$ cat config.mk
export PLATFORM = asap7
export DESIGN_NAME = tile_renderer
export DESIGN_NICKNAME = d
export VERILOG_FILES = /design/src/rtl/tile_renderer.sv
export SDC_FILE = /design/constraint.sdc
export NUM_CORES = 1
export LEC_CHECK = 0
export BUFFER_PORTS_ARGS = -buffer_cell BUFx2_ASAP7_75t_R
export CELL_PAD_IN_SITES_DETAIL_PLACEMENT = 2
export CELL_PAD_IN_SITES_GLOBAL_PLACEMENT = 2
export CORE_ASPECT_RATIO = 0.5
export CORE_MARGIN = 1
export CORE_UTILIZATION = 35
export CORNER = TC
export DETAILED_ROUTE_END_ITERATION = 8
export PLACE_DENSITY_LB_ADDON = 0.25
export SETUP_SLACK_MARGIN = 15.0
export SYNTH_ARGS = -nofsm -noshare
export SYNTH_HDL_FRONTEND = slang
export SYNTH_SLANG_ARGS = --single-unit
export TNS_END_PERCENT = 50
$ cat constraint.sdc
# times in ps, capacitances in fF
create_clock -name clk -period 770 [get_ports clk]
set_clock_uncertainty 20 [all_clocks]
set_input_delay 0 -clock clk [delete_from_list [all_inputs] [get_ports clk]]
set_output_delay 0 -clock clk [all_outputs]
set_load 2 [all_outputs]
$ cat src/rtl/tile_renderer.sv
// Scrolling tile-map renderer: composites player sprites over a RAM-backed map,
// flags collisions, coin pickups (with write-back), out-of-bounds and goal.
module tile_renderer #(
  parameter int unsigned TILE_BITS   = 4,
  parameter int unsigned MAP_W       = 300,
  parameter int unsigned MAP_H       = 54,
  parameter int unsigned H_ACT       = 1440,
  parameter int unsigned V_ACT       = 900,
  parameter int unsigned NUM_PLAYERS = 2,
  parameter int unsigned SPR_SIZE    = 48,
  parameter logic [11:0] SKY_COL     = 12'h2CD,
  parameter logic [11:0] COIN_COL    = 12'hDD2,
  parameter logic [11:0] GOAL_COL    = 12'hF0E,
  parameter logic [11:0] BORDER_COL  = 12'hFFF,
  localparam int unsigned ADDR_W     = $clog2(MAP_W * MAP_H)
) (
  input  logic                      clk,
  input  logic                      rst,
  input  logic [10:0]               draw_x,
  input  logic [9:0]                draw_y,
  input  logic [11:0]               x_shift,
  input  logic [11*NUM_PLAYERS-1:0] spr_x,
  input  logic [10*NUM_PLAYERS-1:0] spr_y,
  input  logic [12*NUM_PLAYERS-1:0] spr_col,
  input  logic                      frame_ack,
  output logic [ADDR_W-1:0]         map_addr,
  output logic                      map_we,
  output logic [11:0]               map_wdata,
  input  logic [11:0]               map_rdata,
  output logic [3:0]                r_out,
  output logic [3:0]                g_out,
  output logic [3:0]                b_out,
  output logic [NUM_PLAYERS-1:0]    col_det,
  output logic [NUM_PLAYERS-1:0]    coin_det,
  output logic [NUM_PLAYERS-1:0]    outbounds,
  output logic                      game_win
);

  localparam int unsigned MAP_BOT = MAP_H << TILE_BITS;
  localparam int unsigned NP      = NUM_PLAYERS;

  localparam logic [1:0] RG_OFF    = 2'd0;
  localparam logic [1:0] RG_BORDER = 2'd1;
  localparam logic [1:0] RG_OFFMAP = 2'd2;
  localparam logic [1:0] RG_MAP    = 2'd3;

  // S0 combinational: tile address, region class and sprite hits
  logic [12:0]       sum_x_c;
  logic [12:0]       col_c;
  logic [9:0]        row_c;
  logic [ADDR_W-1:0] rd_addr_c;
  logic [1:0]        region_c;
  logic [NP-1:0]     hit_c;
  logic [11:0]       spr_rgb_c;
  logic [11:0]       sx_c;
  logic [11:0]       sy_c;

  // Pipeline and output registers
  logic              s1_valid_q,   s1_valid_d;
  logic              s1_stolen_q,  s1_stolen_d;
  logic [1:0]        s1_region_q,  s1_region_d;
  logic [NP-1:0]     s1_hit_q,     s1_hit_d;
  logic              s1_any_q,     s1_any_d;
  logic [11:0]       s1_spr_rgb_q, s1_spr_rgb_d;
  logic [ADDR_W-1:0] s1_addr_q,    s1_addr_d;
  logic [11:0]       rgb_q,        rgb_d;
  logic [NP-1:0]     col_det_q,    col_det_d;
  logic [NP-1:0]     coin_det_q,   coin_det_d;
  logic [NP-1:0]     outbounds_q,  outbounds_d;
  logic              game_win_q,   game_win_d;
  logic              map_we_q,     map_we_d;
  logic [ADDR_W-1:0] wr_addr_q,    wr_addr_d;
  logic [11:0]       map_wdata_q,  map_wdata_d;

  logic [11:0]       tile_c;
  logic [NP-1:0]     col_set_c;
  logic [NP-1:0]     coin_hit_c;
  logic              goal_c;
  logic              coin_wr_c;

  always_comb begin
    sum_x_c   = 13'(draw_x) + 13'(x_shift);
    col_c     = sum_x_c >> TILE_BITS;
    row_c     = draw_y >> TILE_BITS;
    rd_addr_c = ADDR_W'(20'(row_c) * 20'(MAP_W) + 20'(col_c));
    if (12'(draw_x) >= 12'(H_ACT) || 12'(draw_y) >= 12'(V_ACT)) begin
      region_c = RG_OFF;
    end else if (12'(draw_y) >= 12'(MAP_BOT)) begin
      region_c = RG_BORDER;
    end else if (col_c >= 13'(MAP_W)) begin
      region_c = RG_OFFMAP;
    end else begin
      region_c = RG_MAP;
    end
  end

  // Sprite hits; descending scan so the lowest-index player wins the colour
  always_comb begin
    hit_c     = '0;
    spr_rgb_c = '0;
    sx_c      = '0;
    sy_c      = '0;
    for (int i = 0; i < int'(NP); i++) begin
      sx_c     = 12'(spr_x[i*11 +: 11]);
      sy_c     = 12'(spr_y[i*10 +: 10]);
      hit_c[i] = (12'(draw_x) >= sx_c) && (12'(draw_x) < sx_c + 12'(SPR_SIZE)) &&
                 (12'(draw_y) >= sy_c) && (12'(draw_y) < sy_c + 12'(SPR_SIZE));
    end
    for (int i = int'(NP) - 1; i >= 0; i--) begin
      if (hit_c[i]) spr_rgb_c = spr_col[i*12 +: 12];
    end
  end

  // A pixel presented during a write cycle lost its read slot
  always_comb begin
    s1_valid_d   = 1'b1;
    s1_stolen_d  = map_we_q;
    s1_region_d  = region_c;
    s1_hit_d     = hit_c;
    s1_any_d     = |hit_c;
    s1_spr_rgb_d = spr_rgb_c;
    s1_addr_d    = rd_addr_c;
  end

  // S1: classify the tile and form the next rgb/flags/write
  always_comb begin
    case (s1_region_q)
      RG_MAP:    tile_c = map_rdata;
      RG_BORDER: tile_c = BORDER_COL;
      RG_OFFMAP: tile_c = SKY_COL;
      default:   tile_c = 12'h000;
    endcase
    rgb_d      = rgb_q;
    col_set_c  = '0;
    coin_hit_c = '0;
    goal_c     = 1'b0;
    coin_wr_c  = 1'b0;
    if (s1_valid_q && !s1_stolen_q) begin
      if (s1_region_q == RG_OFF)  rgb_d = 12'h000;
      else if (s1_any_q)          rgb_d = s1_spr_rgb_q;
      else                        rgb_d = tile_c;
      if (s1_region_q == RG_MAP) begin
        // A coin read while the previous write is in flight is stale
        if (map_rdata == COIN_COL) begin
          if (!map_we_q) begin
            coin_hit_c = s1_hit_q;
            coin_wr_c  = |s1_hit_q;
          end
        end else if (map_rdata == GOAL_COL) begin
          col_set_c = s1_hit_q;
          goal_c    = |s1_hit_q;
        end else if (map_rdata != SKY_COL) begin
          col_set_c = s1_hit_q;
        end
      end
    end
    col_det_d   = (col_det_q & ~{NP{frame_ack}}) | col_set_c;
    coin_det_d  = coin_hit_c;
    game_win_d  = game_win_q | goal_c;
    map_we_d    = coin_wr_c;
    wr_addr_d   = coin_wr_c ? s1_addr_q : wr_addr_q;
    map_wdata_d = coin_wr_c ? SKY_COL : map_wdata_q;
  end

  always_comb begin
    outbounds_d = '0;
    for (int i = 0; i < int'(NP); i++) begin
      outbounds_d[i] = (12'(spr_y[i*10 +: 10]) + 12'(SPR_SIZE)) >= 12'(MAP_BOT);
    end
  end

  always_ff @(posedge clk) begin
    if (rst) begin
      s1_valid_q   <= 1'b0;
      s1_stolen_q  <= 1'b0;
      s1_region_q  <= RG_OFF;
      s1_hit_q     <= '0;
      s1_any_q     <= 1'b0;
      s1_spr_rgb_q <= '0;
      s1_addr_q    <= '0;
      rgb_q        <= '0;
      col_det_q    <= '0;
      coin_det_q   <= '0;
      outbounds_q  <= '0;
      game_win_q   <= 1'b0;
      map_we_q     <= 1'b0;
      wr_addr_q    <= '0;
      map_wdata_q  <= '0;
    end else begin
      s1_valid_q   <= s1_valid_d;
      s1_stolen_q  <= s1_stolen_d;
      s1_region_q  <= s1_region_d;
      s1_hit_q     <= s1_hit_d;
      s1_any_q     <= s1_any_d;
      s1_spr_rgb_q <= s1_spr_rgb_d;
      s1_addr_q    <= s1_addr_d;
      rgb_q        <= rgb_d;
      col_det_q    <= col_det_d;
      coin_det_q   <= coin_det_d;
      outbounds_q  <= outbounds_d;
      game_win_q   <= game_win_d;
      map_we_q     <= map_we_d;
      wr_addr_q    <= wr_addr_d;
      map_wdata_q  <= map_wdata_d;
    end
  end

  // The RAM address must be combinational to meet the 2-cycle latency
  always_comb begin
    map_addr = rd_addr_c;
    if (rst)           map_addr = '0;
    else if (map_we_q) map_addr = wr_addr_q;
  end

  assign map_we    = map_we_q;
  assign map_wdata = map_wdata_q;
  assign r_out     = rgb_q[11:8];
  assign g_out     = rgb_q[7:4];
  assign b_out     = rgb_q[3:0];
  assign col_det   = col_det_q;
  assign coin_det  = coin_det_q;
  assign outbounds = outbounds_q;
  assign game_win  = game_win_q;

endmodule

$ cat asap7_excerpts/config.mk
# From asap7/config.mk (excerpt)
# A value set with ?= is a default, which the design's own settings replace.
export DONT_USE_CELLS          = *x1p*_ASAP7* *xp*_ASAP7*
export DONT_USE_CELLS          += SDF* ICG*
export IO_PLACER_H             ?= M4
export IO_PLACER_V             ?= M5
export MIN_ROUTING_LAYER       ?= M2
export MIN_CLK_ROUTING_LAYER   ?= M4
export MAX_ROUTING_LAYER       ?= M7
$ cat asap7_excerpts/tech.lef
# From asap7/lef/asap7_tech_1x_201209.lef (excerpt)
LAYER M1
  TYPE ROUTING ;
  DIRECTION VERTICAL ;
  PITCH 0.036 ;
  WIDTH 0.018 ;
END M1
LAYER M2
  TYPE ROUTING ;
  DIRECTION HORIZONTAL ;
  WIDTH 0.018 ;
  PITCH 0.045 0.036 ;
END M2
LAYER M3
  TYPE ROUTING ;
  DIRECTION VERTICAL ;
  PITCH 0.036 ;
  WIDTH 0.018 ;
END M3
LAYER M4
  TYPE ROUTING ;
  DIRECTION HORIZONTAL ;
  PITCH 0.048 ;
  WIDTH 0.024 ;
END M4
LAYER M5
  TYPE ROUTING ;
  DIRECTION VERTICAL ;
  PITCH 0.048 ;
  WIDTH 0.024 ;
END M5
LAYER M6
  TYPE ROUTING ;
  DIRECTION HORIZONTAL ;
  PITCH 0.064 ;
  WIDTH 0.032 ;
END M6
LAYER M7
  TYPE ROUTING ;
  DIRECTION VERTICAL ;
  PITCH 0.064 ;
  WIDTH 0.032 ;
  TYPE ROUTING ;
  DIRECTION VERTICAL ;
END M7
# From asap7/lef/asap7sc7p5t_28_R_1x_220121a.lef (excerpt)
SITE asap7sc7p5t
  CLASS CORE ;
  SIZE 0.054 BY 0.270 ;
END asap7sc7p5t
$ cat asap7_excerpts/setRC.tcl
# From asap7/setRC.tcl (excerpt)
# kohm/um and fF/um, for estimates until the routed wires are extracted.
set_layer_rc -layer M2 -resistance 4.62311E-02 -capacitance 1.84542E-01
set_layer_rc -layer M3 -resistance 3.63251E-02 -capacitance 1.53955E-01
set_layer_rc -layer M4 -resistance 2.03083E-02 -capacitance 1.89434E-01
set_layer_rc -layer M5 -resistance 1.93005E-02 -capacitance 1.71593E-01
set_layer_rc -layer M6 -resistance 1.18619E-02 -capacitance 1.76146E-01
set_layer_rc -layer M7 -resistance 1.25311E-02 -capacitance 1.47030E-01
set_wire_rc -signal -resistance 3.23151E-02 -capacitance 1.73323E-01
set_wire_rc -clock -resistance 5.13971E-02 -capacitance 1.44549E-01
$ cat asap7_excerpts/cells.lib
/* An excerpt, not the whole library; the values are those that the flow read. Cells: for some kinds
   of gate, the type with the most instances after synthesis (run 1). It also covers part of the
   worst setup path after layout (run 1). Some of that path's arcs have their delay table, in full.
   Where several tables fit an arc's edges, the slowest sets its delay; tables that set no delay on
   this path are left out. The other tables are samples, cut to their first index points. Units and
   nominal conditions, the same in each file, are given once. Everything else is left out. */
/* asap7/lib/NLDM/asap7sc7p5t_INVBUF_RVT_TT_nldm_220122.lib.gz */
library (asap7sc7p5t_INVBUF_RVT_TT_nldm_211120) {
  delay_model : table_lookup;
  capacitive_load_unit (1,ff);
  leakage_power_unit : "1pW";
  time_unit : "1ps";
  voltage_unit : "1V";
  nom_temperature : 25;
  nom_voltage : 0.7;
  operating_conditions (PVT_0P7V_25C) {
    process : 1;
    temperature : 25;
    voltage : 0.7;
  }
  lu_table_template (delay_template_7x7_x1) {
    variable_1 : input_net_transition;
    variable_2 : total_output_net_capacitance;
  }
  cell (INVx1_ASAP7_75t_R) {
    area : 0.04374;
    leakage_power () {
      value : 51.1588;
    }
    pin (Y) {
      direction : output;
      function : "!A";
      timing () {
        related_pin : "A";
        timing_sense : negative_unate;
        timing_type : combinational;
        cell_rise (delay_template_7x7_x1) {
          index_1 ("5, 10, 20, 40, 80, 160, 320");
          index_2 ("0.72, 1.44, 2.88, 5.76, 11.52, 23.04, 46.08");
          values ( \
            "6.90715, 9.84125, 15.5755, 26.9756, 49.6911, 95.0852, 185.841", \
            "8.69936, 11.6159, 17.3129, 28.738, 51.4415, 96.774, 187.526", \
            "11.5932, 15.2686, 21.1646, 32.4575, 55.0418, 100.506, 191.151", \
            "15.6899, 20.6986, 28.2361, 39.9619, 62.513, 107.798, 198.791", \
            "21.0838, 28.1233, 38.7407, 54.3196, 77.9532, 123.03, 213.516", \
            "28.5652, 38.3047, 53.061, 74.7708, 106.1, 154.007, 243.749", \
            "38.8422, 52.0426, 72.259, 102.852, 146.785, 210.057, 305.864" \
          );
        }
      }
    }
    pin (A) {
      direction : input;
      capacitance : 0.619928;
    }
  }
}
/* asap7/lib/NLDM/asap7sc7p5t_SEQ_RVT_TT_nldm_220123.lib */
library (asap7sc7p5t_SEQ_RVT_TT_nldm_220123) {
  power_lut_template (passive_power_template_7x1) {
    variable_1 : input_transition_time;
  }
  cell (DFFHQNx1_ASAP7_75t_R) {
    area : 0.2916;
    leakage_power () {
      value : 229.737;
    }
    pin (QN) {
      direction : output;
      function : "IQN";
    }
    pin (CLK) {
      direction : input;
      capacitance : 0.474736;
      internal_power () {
        when : "(!D * !QN)";
        fall_power (passive_power_template_7x1) {
          index_1 ("5, 10, 20");
          values ( \
            "0.573837, 0.570405, 0.564506" \
          );
        }
      }
    }
    pin (D) {
      direction : input;
      capacitance : 0.558822;
    }
    ff (IQN,IQNN) {
      clocked_on : "CLK";
      next_state : "!D";
    }
  }
}
/* asap7/lib/NLDM/asap7sc7p5t_SIMPLE_RVT_TT_nldm_211120.lib.gz */
library (asap7sc7p5t_SIMPLE_RVT_TT_nldm_211120) {
  lu_table_template (delay_template_7x7_x1) {
    variable_1 : input_net_transition;
    variable_2 : total_output_net_capacitance;
  }
  power_lut_template (power_template_7x7_x1) {
    variable_1 : input_transition_time;
    variable_2 : total_output_net_capacitance;
  }
  cell (AND2x2_ASAP7_75t_R) {
    area : 0.08748;
    leakage_power () {
      value : 149.786;
    }
    pin (Y) {
      direction : output;
      function : "(A * B)";
    }
    pin (A) {
      direction : input;
      capacitance : 0.483326;
    }
    pin (B) {
      direction : input;
      capacitance : 0.526322;
    }
  }
  cell (FAx1_ASAP7_75t_R) {
    area : 0.20412;
    pin (CON) {
      direction : output;
      function : "(!A * !B) + (!A * !CI) + (!B * !CI)";
    }
    pin (SN) {
      direction : output;
      function : "(A * B * !CI) + (A * !B * CI) + (!A * B * CI) + (!A * !B * !CI)";
      timing () {
        related_pin : "CON";
        timing_sense : negative_unate;
        timing_type : combinational_fall;
        when : "(A * B * !CI)";
        cell_fall (delay_template_7x7_x1) {
          index_1 ("5, 10, 20, 40, 80, 160, 320");
          index_2 ("0.72, 1.44, 2.88, 5.76, 11.52, 23.04, 46.08");
          values ( \
            "9.12427, 12.398, 18.7909, 31.5272, 56.9556, 107.771, 209.391", \
            "10.8285, 14.1095, 20.6066, 33.3658, 58.81, 109.612, 211.192", \
            "14.0135, 17.6039, 24.0146, 36.8151, 62.3052, 113.18, 214.715", \
            "18.2866, 23.1746, 31.0126, 44.0089, 69.345, 120.212, 221.661", \
            "23.8213, 30.5483, 41.0534, 57.5739, 83.5708, 133.98, 235.823", \
            "30.8099, 39.9598, 54.6252, 76.8691, 110.184, 161.981, 263.522", \
            "39.1439, 51.6344, 71.6335, 102.424, 148.252, 215.907, 320.89" \
          );
        }
      }
    }
    pin (A) {
      direction : input;
      capacitance : 1.82696;
    }
    pin (B) {
      direction : input;
      capacitance : 1.99671;
    }
    pin (CI) {
      direction : input;
      capacitance : 1.49446;
    }
  }
  cell (NAND2x1_ASAP7_75t_R) {
    area : 0.08748;
    leakage_power () {
      value : 91.2355;
    }
    pin (Y) {
      direction : output;
      function : "(!A) + (!B)";
      internal_power () {
        related_pin : "B";
        rise_power (power_template_7x7_x1) {
          index_1 ("5, 10, 20");
          index_2 ("0.72, 1.44");
          values ( \
            "0.193895, 0.201608", \
            "0.186267, 0.19231", \
            "0.178721, 0.183319" \
          );
        }
      }
    }
    pin (A) {
      direction : input;
      capacitance : 0.990183;
    }
    pin (B) {
      direction : input;
      capacitance : 0.990331;
    }
  }
  cell (OR3x1_ASAP7_75t_R) {
    area : 0.08748;
    pin (Y) {
      direction : output;
      function : "(A) + (B) + (C)";
      timing () {
        related_pin : "C";
        timing_sense : positive_unate;
        timing_type : combinational;
        cell_rise (delay_template_7x7_x1) {
          index_1 ("5, 10, 20, 40, 80, 160, 320");
          index_2 ("0.72, 1.44, 2.88, 5.76, 11.52, 23.04, 46.08");
          values ( \
            "14.2553, 17.3658, 23.2396, 34.7111, 57.4736, 102.87, 193.593", \
            "16.0139, 19.159, 25.0419, 36.5235, 59.279, 104.677, 195.392", \
            "19.1532, 22.2542, 28.1275, 39.6234, 62.4006, 107.812, 198.546", \
            "23.645, 26.787, 32.7036, 44.2243, 67.0239, 112.446, 203.179", \
            "29.68, 32.863, 38.6719, 50.3791, 73.158, 118.585, 209.32", \
            "37.4762, 40.8174, 46.7366, 58.2082, 81.0515, 126.735, 217.438", \
            "46.9761, 50.6463, 56.7742, 68.2082, 91.0297, 136.649, 227.424" \
          );
        }
      }
    }
    pin (A) {
      direction : input;
      capacitance : 0.591509;
    }
    pin (B) {
      direction : input;
      capacitance : 0.553062;
    }
    pin (C) {
      direction : input;
      capacitance : 0.553348;
    }
  }
}
### Use of the excerpt's cells after synthesis (run 1)

Cells by type
* INVx1: count 116, area 5.074 um2
* DFFHQNx1: count 68, area 19.829 um2
* NAND2x1: count 59, area 5.161 um2
* AND2x2: count 53, area 4.636 um2
* OR3x1: count 36, area 3.149 um2
* FAx1: count 5, area 1.021 um2
* types not in the excerpt (40): count 546, area 63.394 um2
* total: count 883, area 102.264 um2

### Worst setup path after layout (run 1), arc by arc

Extracted parasitics: loads include the wires, and delays are computed at the effective capacitance, not at the whole load.

* kind: input to output
* arrival at the input port: 0.0 ps

Arcs
* BUFx2: pins A to Y, edges rise to rise, input wire delay 0.0 ps, input slew 0.1 ps, load capacitance 19.57 fF, arc delay 49.8 ps
* INVx1: pins A to Y, edges rise to fall, input wire delay 2.9 ps, input slew 96.4 ps, load capacitance 2.68 fF, arc delay 33.9 ps
* FAx1: pins A to CON, edges fall to rise, input wire delay 0.3 ps, input slew 39.8 ps, load capacitance 5.57 fF, arc delay 67.3 ps
* FAx1: pins CON to SN, edges rise to fall, input wire delay 0.0 ps, input slew 116.5 ps, load capacitance 1.88 fF, arc delay 38.6 ps
* INVx1: pins A to Y, edges fall to rise, input wire delay 0.2 ps, input slew 60.2 ps, load capacitance 1.88 fF, arc delay 27.2 ps
* OR3x1: pins C to Y, edges rise to rise, input wire delay 0.1 ps, input slew 32.2 ps, load capacitance 1.90 fF, arc delay 26.9 ps
* INVx1: pins A to Y, edges rise to fall, input wire delay 0.1 ps, input slew 21.1 ps, load capacitance 2.59 fF, arc delay 17.6 ps
* FAx1: pins A to SN, edges fall to fall, input wire delay 0.2 ps, input slew 22.2 ps, load capacitance 3.84 fF, arc delay 100.7 ps
* OA211x2: pins C to Y, edges fall to fall, input wire delay 0.2 ps, input slew 115.1 ps, load capacitance 0.78 fF, arc delay 71.9 ps
* OR4x1: pins B to Y, edges fall to fall, input wire delay 0.1 ps, input slew 16.0 ps, load capacitance 2.03 fF, arc delay 43.4 ps
* AO211x2: pins B to Y, edges fall to fall, input wire delay 0.1 ps, input slew 23.8 ps, load capacitance 1.30 fF, arc delay 27.9 ps
* OA222x2: pins B2 to Y, edges fall to fall, input wire delay 0.1 ps, input slew 10.3 ps, load capacitance 2.19 fF, arc delay 33.4 ps
* MAJx2: pins C to Y, edges fall to fall, input wire delay 0.1 ps, input slew 16.4 ps, load capacitance 1.98 fF, arc delay 31.8 ps
* OA211x2: pins A2 to Y, edges fall to fall, input wire delay 0.2 ps, input slew 14.6 ps, load capacitance 0.82 fF, arc delay 32.5 ps
* OR3x1: pins A to Y, edges fall to fall, input wire delay 0.1 ps, input slew 13.2 ps, load capacitance 0.68 fF, arc delay 27.5 ps
* BUFx2: pins A to Y, edges fall to fall, input wire delay 0.1 ps, input slew 11.5 ps, load capacitance 2.74 fF, arc delay 23.2 ps

* arrival time: 658.9 ps
* data required time: 750.0 ps
* slack: 91.1 ps

==> flow_metrics.py, run 1 <==
metrics = {
    "route": {
        "ant_nets": 0,
        "drc": 0,
        "via_count": 8933,
        "wirelength_um": 2920,
        "drt_iter0_markers": 203,
        "avgViaCountPerCell": 7.58,
        "drt_pass1_iterations": 4,
        "wl_per_cell_um": 2.48,
    },
    "synthesis": {
        "ys_types": 46,
        "yosysSeqAreaShare": 0.194,
        "syn_inst": 883,
        "synth_area_um2": 102,
        "ys.flop_type": "DFFHQNx1",
        "yosysMostFrequentCell": "INVx1",
        "synth.avg_cell_area_um2": 0.116,
        "synth_top_area_share": 0.194,
        "synthTopCellsByArea": "DFFHQNx1 (19%), XNOR2x2 (7.2%), OA211x2 (5.8%), NAND2x1 (5.0%), INVx1 (5.0%)",
        "yosys.area.top_type": "DFFHQNx1",
        "synthArstFlopShare": 0,
        "ys_seq_elements": 68,
        "synthTopCellsByCount": "INVx1 (116), DFFHQNx1 (68), NAND2x1 (59), AND2x2 (53), BUFx2 (52)",
        "synth_warnings": 1,
    },
    "cts": {
        "clk_latency_ps": 55,
        "cts_buffers": 9,
        "htreeDepth": 3,
        "postCtsSetupBuffers": 0,
        "clock_sinks": 68,
        "clockRootBuffer": "BUFx8",
        "cts_buffer_depth": 2,
        "clk_pin_slew_ps": 19,
        "cts_tree": "built",
        "holdBufCountCts": 87,
        "cts_resized": 0,
    },
    "global_routing": {
        "grt_pass1_wl_um": 4500,
        "grt-ovfl-total": 0,
        "grt_pass1_vias": 8814,
        "grt_usage": 0.0946,
        "grt_max_degree": 51,
    },
    "worst_setup_path": {
        "required_ps": 750,
        "crit_arrival_ps": 659,
        "cp_max_fo": 22,
        "end_kind": "output port",
        "start_kind": "input port",
        "crit_type": "input port to output port",
    },
    "sta": {
        "hold_violations": 0,
        "worst_slew_pin_slew_ps": 194,
        "layout_min_cycle_time_ps": 679,
        "slew_viol_final": 0,
        "grt_setup_unrepaired": "false",
        "finalCritPeriodShare": 0.882,
        "report.final.setup_viol": 0,
        "fin_setup_tns_ps": 0,
        "max-slew-margin-rel": 0.392,
        "fmaxAchievable_mhz": 1470,
    },
    "die": {
        "die_y_um": 14.1,
        "fp-row-count": 44,
        "start_util": 0.357,
        "core-area_um2": 287,
        "die_area_um2": 369,
        "io_pins": 160,
        "die_w_um": 26.2,
    },
    "placement": {
        "place_area_um2": 112,
        "dp.final_hpwl_um": 2170,
        "dp_cells": 1074,
        "place_congestion": 0.554,
        "port-buffer-count": 153,
    },
    "finish": {
        "final_nets": 1204,
        "area_growth_syn_to_layout_pct": 18.5,
        "design_area_um2": 121,
        "multiInputGateArea_um2": 72.7,
        "fill_cells": 1923,
        "diodes": 0,
        "regArea_um2": 19.8,
        "finalNonFillerCells": 1178,
        "drive_above_1_share": 0.512,
    },
    "job": {
        "maxCapViolations": 0,
    },
    "pwr": {
        "powerDensity_nw_per_um2": 3590,
        "p_sw_w": 0.000146,
        "power.internal_w": 0.000289,
        "switching_share": 0.336,
        "p_comb_frac": 0.477,
        "p_clk_frac": 0.242,
        "power_frac_seq": 0.281,
        "cellLeakagePower_nw": 100,
        "ir_drop_v": 0.000932,
    },
    "run_status": {
        "status": "finished clean",
    },
    "worst_hold_path": {
        "hold_path_class": "input port to flop",
    },
}
-- layout by cell type (no fill, tap or decap), types with 10 or more instances in the layout --
cell type	Yosys	layout
AO22x1	14	14
AO21x1	42	42
AO221x1	19	19
INVx1	116	116
NOR2x1	36	36
OAI21x1	15	15
AND2x2	53	53
OR2x2	23	23
OA22x2	18	18
OA211x2	51	51
DFFHQNx1	68	68
OR3x1	36	36
AOI21x1	10	10
OA21x2	32	32
MAJx2	32	32
AND4x1	25	25
BUFx2	52	241
XOR2x2	18	18
AND3x1	35	35
NAND2x1	59	59
XNOR2x2	46	46
-- routing by layer --
layer	track usage	wire length, µm	vias up
M7	0	0	-
M3	0.197	1400	393
M5	0.0234	123	0
M2	0.214	1210	4921
M1	-	-	3487
M6	0	0	0
M4	0.0218	191	132
-- cell type report --
type,count,area share
inverter,118,0.0428
clock buffer,12,0.0193
sequential,68,0.164
timing repair buffer,245,0.148
multi-input combinational,637,0.600
clock inverter,4,0.00265
tap,88,0.0212
tie,6,0.00217
-- sequential cells by signal, summed over array words and instances, names as in the netlist --
signal / count
s1_hit_q: 2
s1_valid_q: 1
rgb_q: 12
col_det: 2
s1_any_q: 1
s1_spr_rgb_q: 12
s1_stolen_q: 1
s1_addr_q: 14
map_we: 1
coin_det: 2
map_wdata: 1
wr_addr_q: 14
s1_region_q: 2
outbounds: 2
game_win: 1
-- power groups by stage --
stage	Clock (W)	Sequential [W]	Combinational [W]
final	0.000106	0.000122	0.000208
after CTS	0.000105	0.000122	0.000207
after floorplan	0	0.000125	0.000162
after global routing	0.000109	0.000122	0.000218
after global placement	0	0.000125	0.000197
after detailed placement	0	0.000126	0.000200
-- critical path: stages --
cell	delay, ps
BUFx2	50
INVx1	34
FAx1	106
INVx1	27
OR3x1	27
INVx1	18
FAx1	101
OA211x2	72
OR4x1	43
AO211x2	28
OA222x2	33
MAJx2	32
OA211x2	33
OR3x1	27
BUFx2	23
-- metrics by stage --
step,hold WS (ps),total power (W),utilization,worst slack (ps)
detailed placement,6.43,0.000326,0.391,87.7
global placement,5.99,0.000323,0.391,106
CTS,0.0773,0.000434,0.422,87.3
global route,0.487,0.000449,0.423,61.7
floorplan,-17.2,0.000287,-,186
finish,0.800,0.000435,0.423,91.1
-- worst paths after layout --
path | start | endpoint | slack (ps) | cells past startpoint
worst max-delay path | draw_y[4] | map_addr[12] | 91 | 15
worst min-delay path | spr_col[5] | s1_spr_rgb_q[5] | 0.8 | 5
worst max register to register | map_we | wr_addr_q[5] | 369 | 4
worst min register to register | s1_hit_q[1] | coin_det[1] | 45 | 1
-- logic make-up after synthesis --
group	synth area share
and+or+nand+nor	0.270
AOI/OAI and AO/OA	0.288
buffers and inverters	0.0944
DFF	0.194
xor gates and xnor gates	0.102
adders and majority gates	0.0510
other	0.000428
Power figures use the tool's default switching activity.
==> run 2, diff against run 1 <==
Settings changed: BUFFER_PORTS_ARGS -buffer_cell BUFx2_ASAP7_75t_R to unset, CELL_PAD_IN_SITES_DETAIL_PLACEMENT 2 to unset, CELL_PAD_IN_SITES_GLOBAL_PLACEMENT 2 to unset, CORE_UTILIZATION 35 to 50, DONT_BUFFER_PORTS set to 1.
==> flow_metrics.py, run 2 (synthesized netlist as in run 1, its figures left out) <==
metrics = {
    "run_status": {
        "status": "finished clean",
    },
    "worst_setup_path": {
        "cp_num_buf_inv": 3,
        "start_kind": "input port",
        "crit_type": "input port to output port",
        "critical_path.most_common_cell": "INVx1",
        "crit_chain": "INVx1 -> FAx1 -> INVx1 -> OR3x1 -> INVx1 -> FAx1 -> OA211x2 -> OR4x1 -> AO211x2 -> OA222x2 -> MAJx2 -> OA211x2 -> OR3x1",
        "cp_max_fo": 20,
        "path_delay_family": "adder cells",
        "crit_arrival_ps": 624,
        "cpPeakStageDelay_ps": 106,
        "worst_path_max_delay_cell": "FAx1",
        "end_kind": "output port",
        "required_ps": 750,
    },
    "die": {
        "start_util": 0.507,
        "die_y_um": 12.1,
        "fp-row-count": 37,
        "die_area_um2": 269,
        "core-area_um2": 202,
        "die_w_um": 22.2,
        "io_pins": 160,
    },
    "cts": {
        "cts_resized": 0,
        "htreeDepth": 3,
        "clk_latency_ps": 64,
        "clock_sinks": 68,
        "cts_buffer_depth": 2,
        "cts_tree": "built",
        "cts_buffers": 9,
        "clk_pin_slew_ps": 24,
        "clockRootBuffer": "BUFx4",
    },
    "sta": {
        "hold_violations": 0,
        "hold_ws_ps": 1.00,
        "slew_viol_final": 0,
        "finalCritPeriodShare": 0.837,
        "report.final.setup_viol": 0,
        "max-slew-margin-rel": 0.393,
        "fmaxAchievable_mhz": 1550,
        "fin_setup_tns_ps": 0,
        "grt_setup_unrepaired": "false",
        "layout_min_cycle_time_ps": 644,
        "worst_slew_pin_slew_ps": 194,
    },
    "route": {
        "drt_pass1_iterations": 4,
        "wirelength_um": 2490,
        "avgViaCountPerCell": 7.91,
        "via_count": 8625,
        "drc": 0,
        "drt_iter0_markers": 249,
        "wl_per_cell_um": 2.28,
        "ant_nets": 0,
    },
    "placement": {
        "dp.final_hpwl_um": 1770,
        "port-buffer-count": 0,
        "place_congestion": 0.590,
    },
    "finish": {
        "reg.largest.list": "s1_addr_q: 14 flops, wr_addr_q: 14 flops",
        "most-common-layout-cells": "BUFx2 (169), INVx1 (116), DFFHQNx1 (68)",
        "area_growth_syn_to_layout_pct": 12.1,
        "regArea_um2": 19.8,
        "drive_above_1_share": 0.476,
        "multiInputGateArea_um2": 72.7,
        "fill_cells": 1073,
        "diodes": 0,
        "final_common_cell": "BUFx2",
        "final_nets": 1130,
    },
    "pwr": {
        "ir_drop_v": 0.00149,
        "powerDensity_nw_per_um2": 3400,
        "cellLeakagePower_nw": 95.5,
    },
    "global_routing": {
        "grt-ovfl-total": 0,
        "grt_pass1_vias": 8065,
        "grt_usage": 0.110,
        "grt_pass1_wl_um": 3850,
        "grt_max_degree": 50,
    },
    "worst_hold_path": {
        "hold_path_class": "input port to flop",
    },
    "job": {
        "maxCapViolations": 0,
    },
}
-- run 2: changes by cell type in the layout (fill, tap and decap cells not counted), sizes merged --
cell and change:
BUF -74
-- run 2: worst paths after layout --
path / start / to / slack, ps / cells after the start
min reg2reg: s1_hit_q[0] / coin_det[0] / 42 / 1
max reg2reg: map_we / wr_addr_q[12] / 365 / 4
min: draw_y[6] / s1_addr_q[6] / 1 / 5
max: draw_y[4] / map_addr[12] / 126 / 13
-- run 2: worst reg2reg max path, delay by kind of cell (launching register included) --
kind	cells	stage delay, ps
flip-flops	1	95
AND/OR/NAND/NOR	2	165
buffers and inverters	1	82
AO/OA/AOI/OAI	1	31
-- run 2: cell type report --
type	count	share of cell area
Multi-Input combinational cell	637	0.634
Sequential cell	68	0.173
Timing Repair Buffer	171	0.109
Inverter	118	0.0453
Tap cell	74	0.0188
Clock buffer	12	0.0146
Clock inverter	4	0.00280
Tie cell	6	0.00229
-- run 2: stage by stage --
stage	cell area (µm²)	util	setup WS (ps)	total power, W	cells
2_1_floorplan	102	-	186	0.000287	888
3_3_place_gp	100	0.497	130	0.000293	905
3_5_place_dp	100	0.497	121	0.000294	905
4_1_cts	115	0.568	130	0.000390	1090
5_1_grt	115	0.568	107	0.000403	1090
6_report	115	0.568	126	0.000390	1090
-- run 2: metal layers --
layer  track usage  wire length [µm]  vias to the layer above  share of wire
M7               0                 0                        -              0
M6               0                 0                        0              0
M5          0.0415               149                        0          0.060
M4          0.0395               319                      150           0.13
M3           0.206              1090                      585           0.44
M2           0.252               934                     4551           0.38
M1               -                 -                     3339              -
-- run 2: repair_timing --
item                      in CTS  in global routing
setup buffers                  0                  0
hold buffers                 169                  0
hold endpoints to repair      57                  0
-- run 2: report_power, final --
group / total, W / internal (W) / switching [W]
registers: 0.000121 / 0.000118 / 0.00000287
logic: 0.000185 / 0.0000998 / 0.0000856
clock network: 0.0000836 / 0.0000440 / 0.0000396
total: 0.000390 / 0.000262 / 0.000128
==> run 3, diff against run 2 <==
Clock period 770 ps to 520 ps, I/O delays scaled along.
==> flow_metrics.py, run 3 (synthesized netlist as in run 1, its figures left out) <==
metrics = {
    "die": {
        "io_pins": 160,
        "die_area_um2": 269,
        "fp-row-count": 37,
        "core-area_um2": 202,
        "die_w_um": 22.2,
        "die_y_um": 12.1,
        "start_util": 0.507,
    },
    "global_routing": {
        "grt-ovfl-total": 0,
        "grt_pass1_wl_um": 3850,
        "grt_usage": 0.111,
        "grt_pass1_vias": 8036,
        "grt_max_degree": 51,
    },
    "cts": {
        "clock_sinks": 68,
        "cts_tree": "built",
        "cts_buffer_depth": 2,
        "clockRootBuffer": "BUFx4",
        "cts_buffers": 9,
        "cts_resized": 0,
        "htreeDepth": 3,
        "clk_latency_ps": 63,
        "clk_pin_slew_ps": 22,
    },
    "finish": {
        "fill_cells": 1055,
        "finalNonFillerCells": 1105,
        "diodes": 0,
        "drive_above_1_share": 0.486,
        "most-common-layout-cells": "BUFx2 (176), INVx1 (114), DFFHQNx1 (68)",
        "final_nets": 1145,
        "area_growth_syn_to_layout_pct": 13.0,
        "final_common_cell": "BUFx2",
        "fin_util": 0.573,
        "reg.largest.list": "s1_addr_q: 14 flops, wr_addr_q: 14 flops",
    },
    "pwr": {
        "ir_drop_v": 0.00230,
        "powerDensity_nw_per_um2": 4840,
        "cellLeakagePower_nw": 96.7,
        "p_sw_w": 0.000189,
        "power.internal_w": 0.000371,
        "p_comb_frac": 0.500,
        "switching_share": 0.337,
        "p_clk_frac": 0.180,
        "power_frac_seq": 0.320,
    },
    "route": {
        "drt_iter0_markers": 156,
        "wirelength_um": 2510,
        "drt_pass1_iterations": 4,
        "ant_nets": 0,
        "wl_per_cell_um": 2.27,
        "drc": 0,
        "via_count": 8681,
        "avgViaCountPerCell": 7.86,
    },
    "job": {
        "maxCapViolations": 0,
    },
    "worst_setup_path": {
        "start_kind": "input port",
        "r2r_cells": 6,
        "required_ps": 500,
        "crit_type": "input port to output port",
        "cp_max_fo": 20,
        "end_kind": "output port",
        "r2r_start": "s1_valid_q",
        "r2r_slack_ps": 174,
        "reg2reg_to": "wr_addr_q[13]",
        "crit_arrival_ps": 475,
    },
    "worst_hold_path": {
        "whs_endpoint": "s1_addr_q[5]",
        "min_from": "draw_y[4]",
        "hold_depth": 5,
        "hold_path_class": "input port to flop",
    },
    "run_status": {
        "status": "finished clean",
    },
    "sta": {
        "finalCritPeriodShare": 0.952,
        "report.final.setup_viol": 0,
        "worst_slew_pin_slew_ps": 189,
        "grt_setup_unrepaired": "false",
        "slew_viol_final": 0,
        "max-slew-margin-rel": 0.408,
        "hold_violations": 0,
        "layout_min_cycle_time_ps": 495,
        "fmaxAchievable_mhz": 2020,
    },
    "placement": {
        "place_congestion": 0.588,
        "dp_cells": 910,
        "port-buffer-count": 0,
        "dp.final_hpwl_um": 1740,
    },
}
-- run 3: worst max-delay path, stage by stage --
cell	delay (ps)
INVx1	17
FAx1	59
INVx1	20
OR3x1	38
INVx2	15
FAx1	40
BUFx3	28
INVx1	12
OA211x2	38
OR4x1	40
AO211x2	28
OA222x2	34
MAJx2	32
OA211x2	31
OR3x1	37
-- run 3: worst max-delay path by stage --
stage	from	to	cells past startpoint
2_1_floorplan	draw_y[7]	s1_addr_q[12]	16
3_3_place_gp	draw_y[6]	s1_addr_q[11]	15
3_5_place_dp	draw_y[6]	s1_addr_q[11]	15
4_1_cts	draw_y[6]	map_addr[11]	15
5_1_grt	draw_y[4]	map_addr[11]	15
6_report	draw_y[6]	map_addr[12]	15
-- run 3: layout make-up --
type | instances | area (µm²) | share of cell area
multi-input combinational | 637 | 72.7 | 0.629
timing repair buffer | 186 | 13.7 | 0.119
tie | 6 | 0.262 | 0.00227
sequential | 68 | 19.8 | 0.172
tap | 74 | 2.16 | 0.0187
inverter | 118 | 5.31 | 0.0459
clock buffer | 13 | 1.30 | 0.0112
clock inverter | 3 | 0.248 | 0.00214
-- run 3: routing by layer --
layer	routed length, µm	global-route usage	part of all wire
M7	0	0	0
M6	0	0	0
M5	142	0.0387	0.057
M4	320	0.0432	0.13
M3	1140	0.214	0.45
M2	906	0.246	0.36
-- run 3: stage by stage --
stage          cell area [µm²]  power (W)  hold WS (ps)  setup TNS [ps]  setup slack [ps]
2_1_floorplan              103   0.000426         -17.2           -29.9             -18.6
3_3_place_gp               101   0.000435         -20.9               0              17.7
3_5_place_dp               101   0.000437         -20.8               0              7.01
4_1_cts                    115   0.000556         0.377               0              18.4
5_1_grt                    116   0.000578         0.395               0              11.2
6_report                   116   0.000560         0.895               0              25.1
-- run 3: timing repair --
action / CTS / global route
hold buffers: 174 / 0
setup endpoints to repair: 1 / 2
setup buffers: 1 / 4
pin swaps: 0 / 3
hold endpoints to repair: 57 / 0
-- run 3: power groups by stage --
stage	Clock (W)	Combinational (W)	Sequential [W]
after global placement	0	0.000249	0.000186
final	0.000101	0.000280	0.000179
after floorplan	0	0.000241	0.000185
after CTS	0.000101	0.000276	0.000179
after detailed placement	0	0.000252	0.000186
after global routing	0.000106	0.000292	0.000180
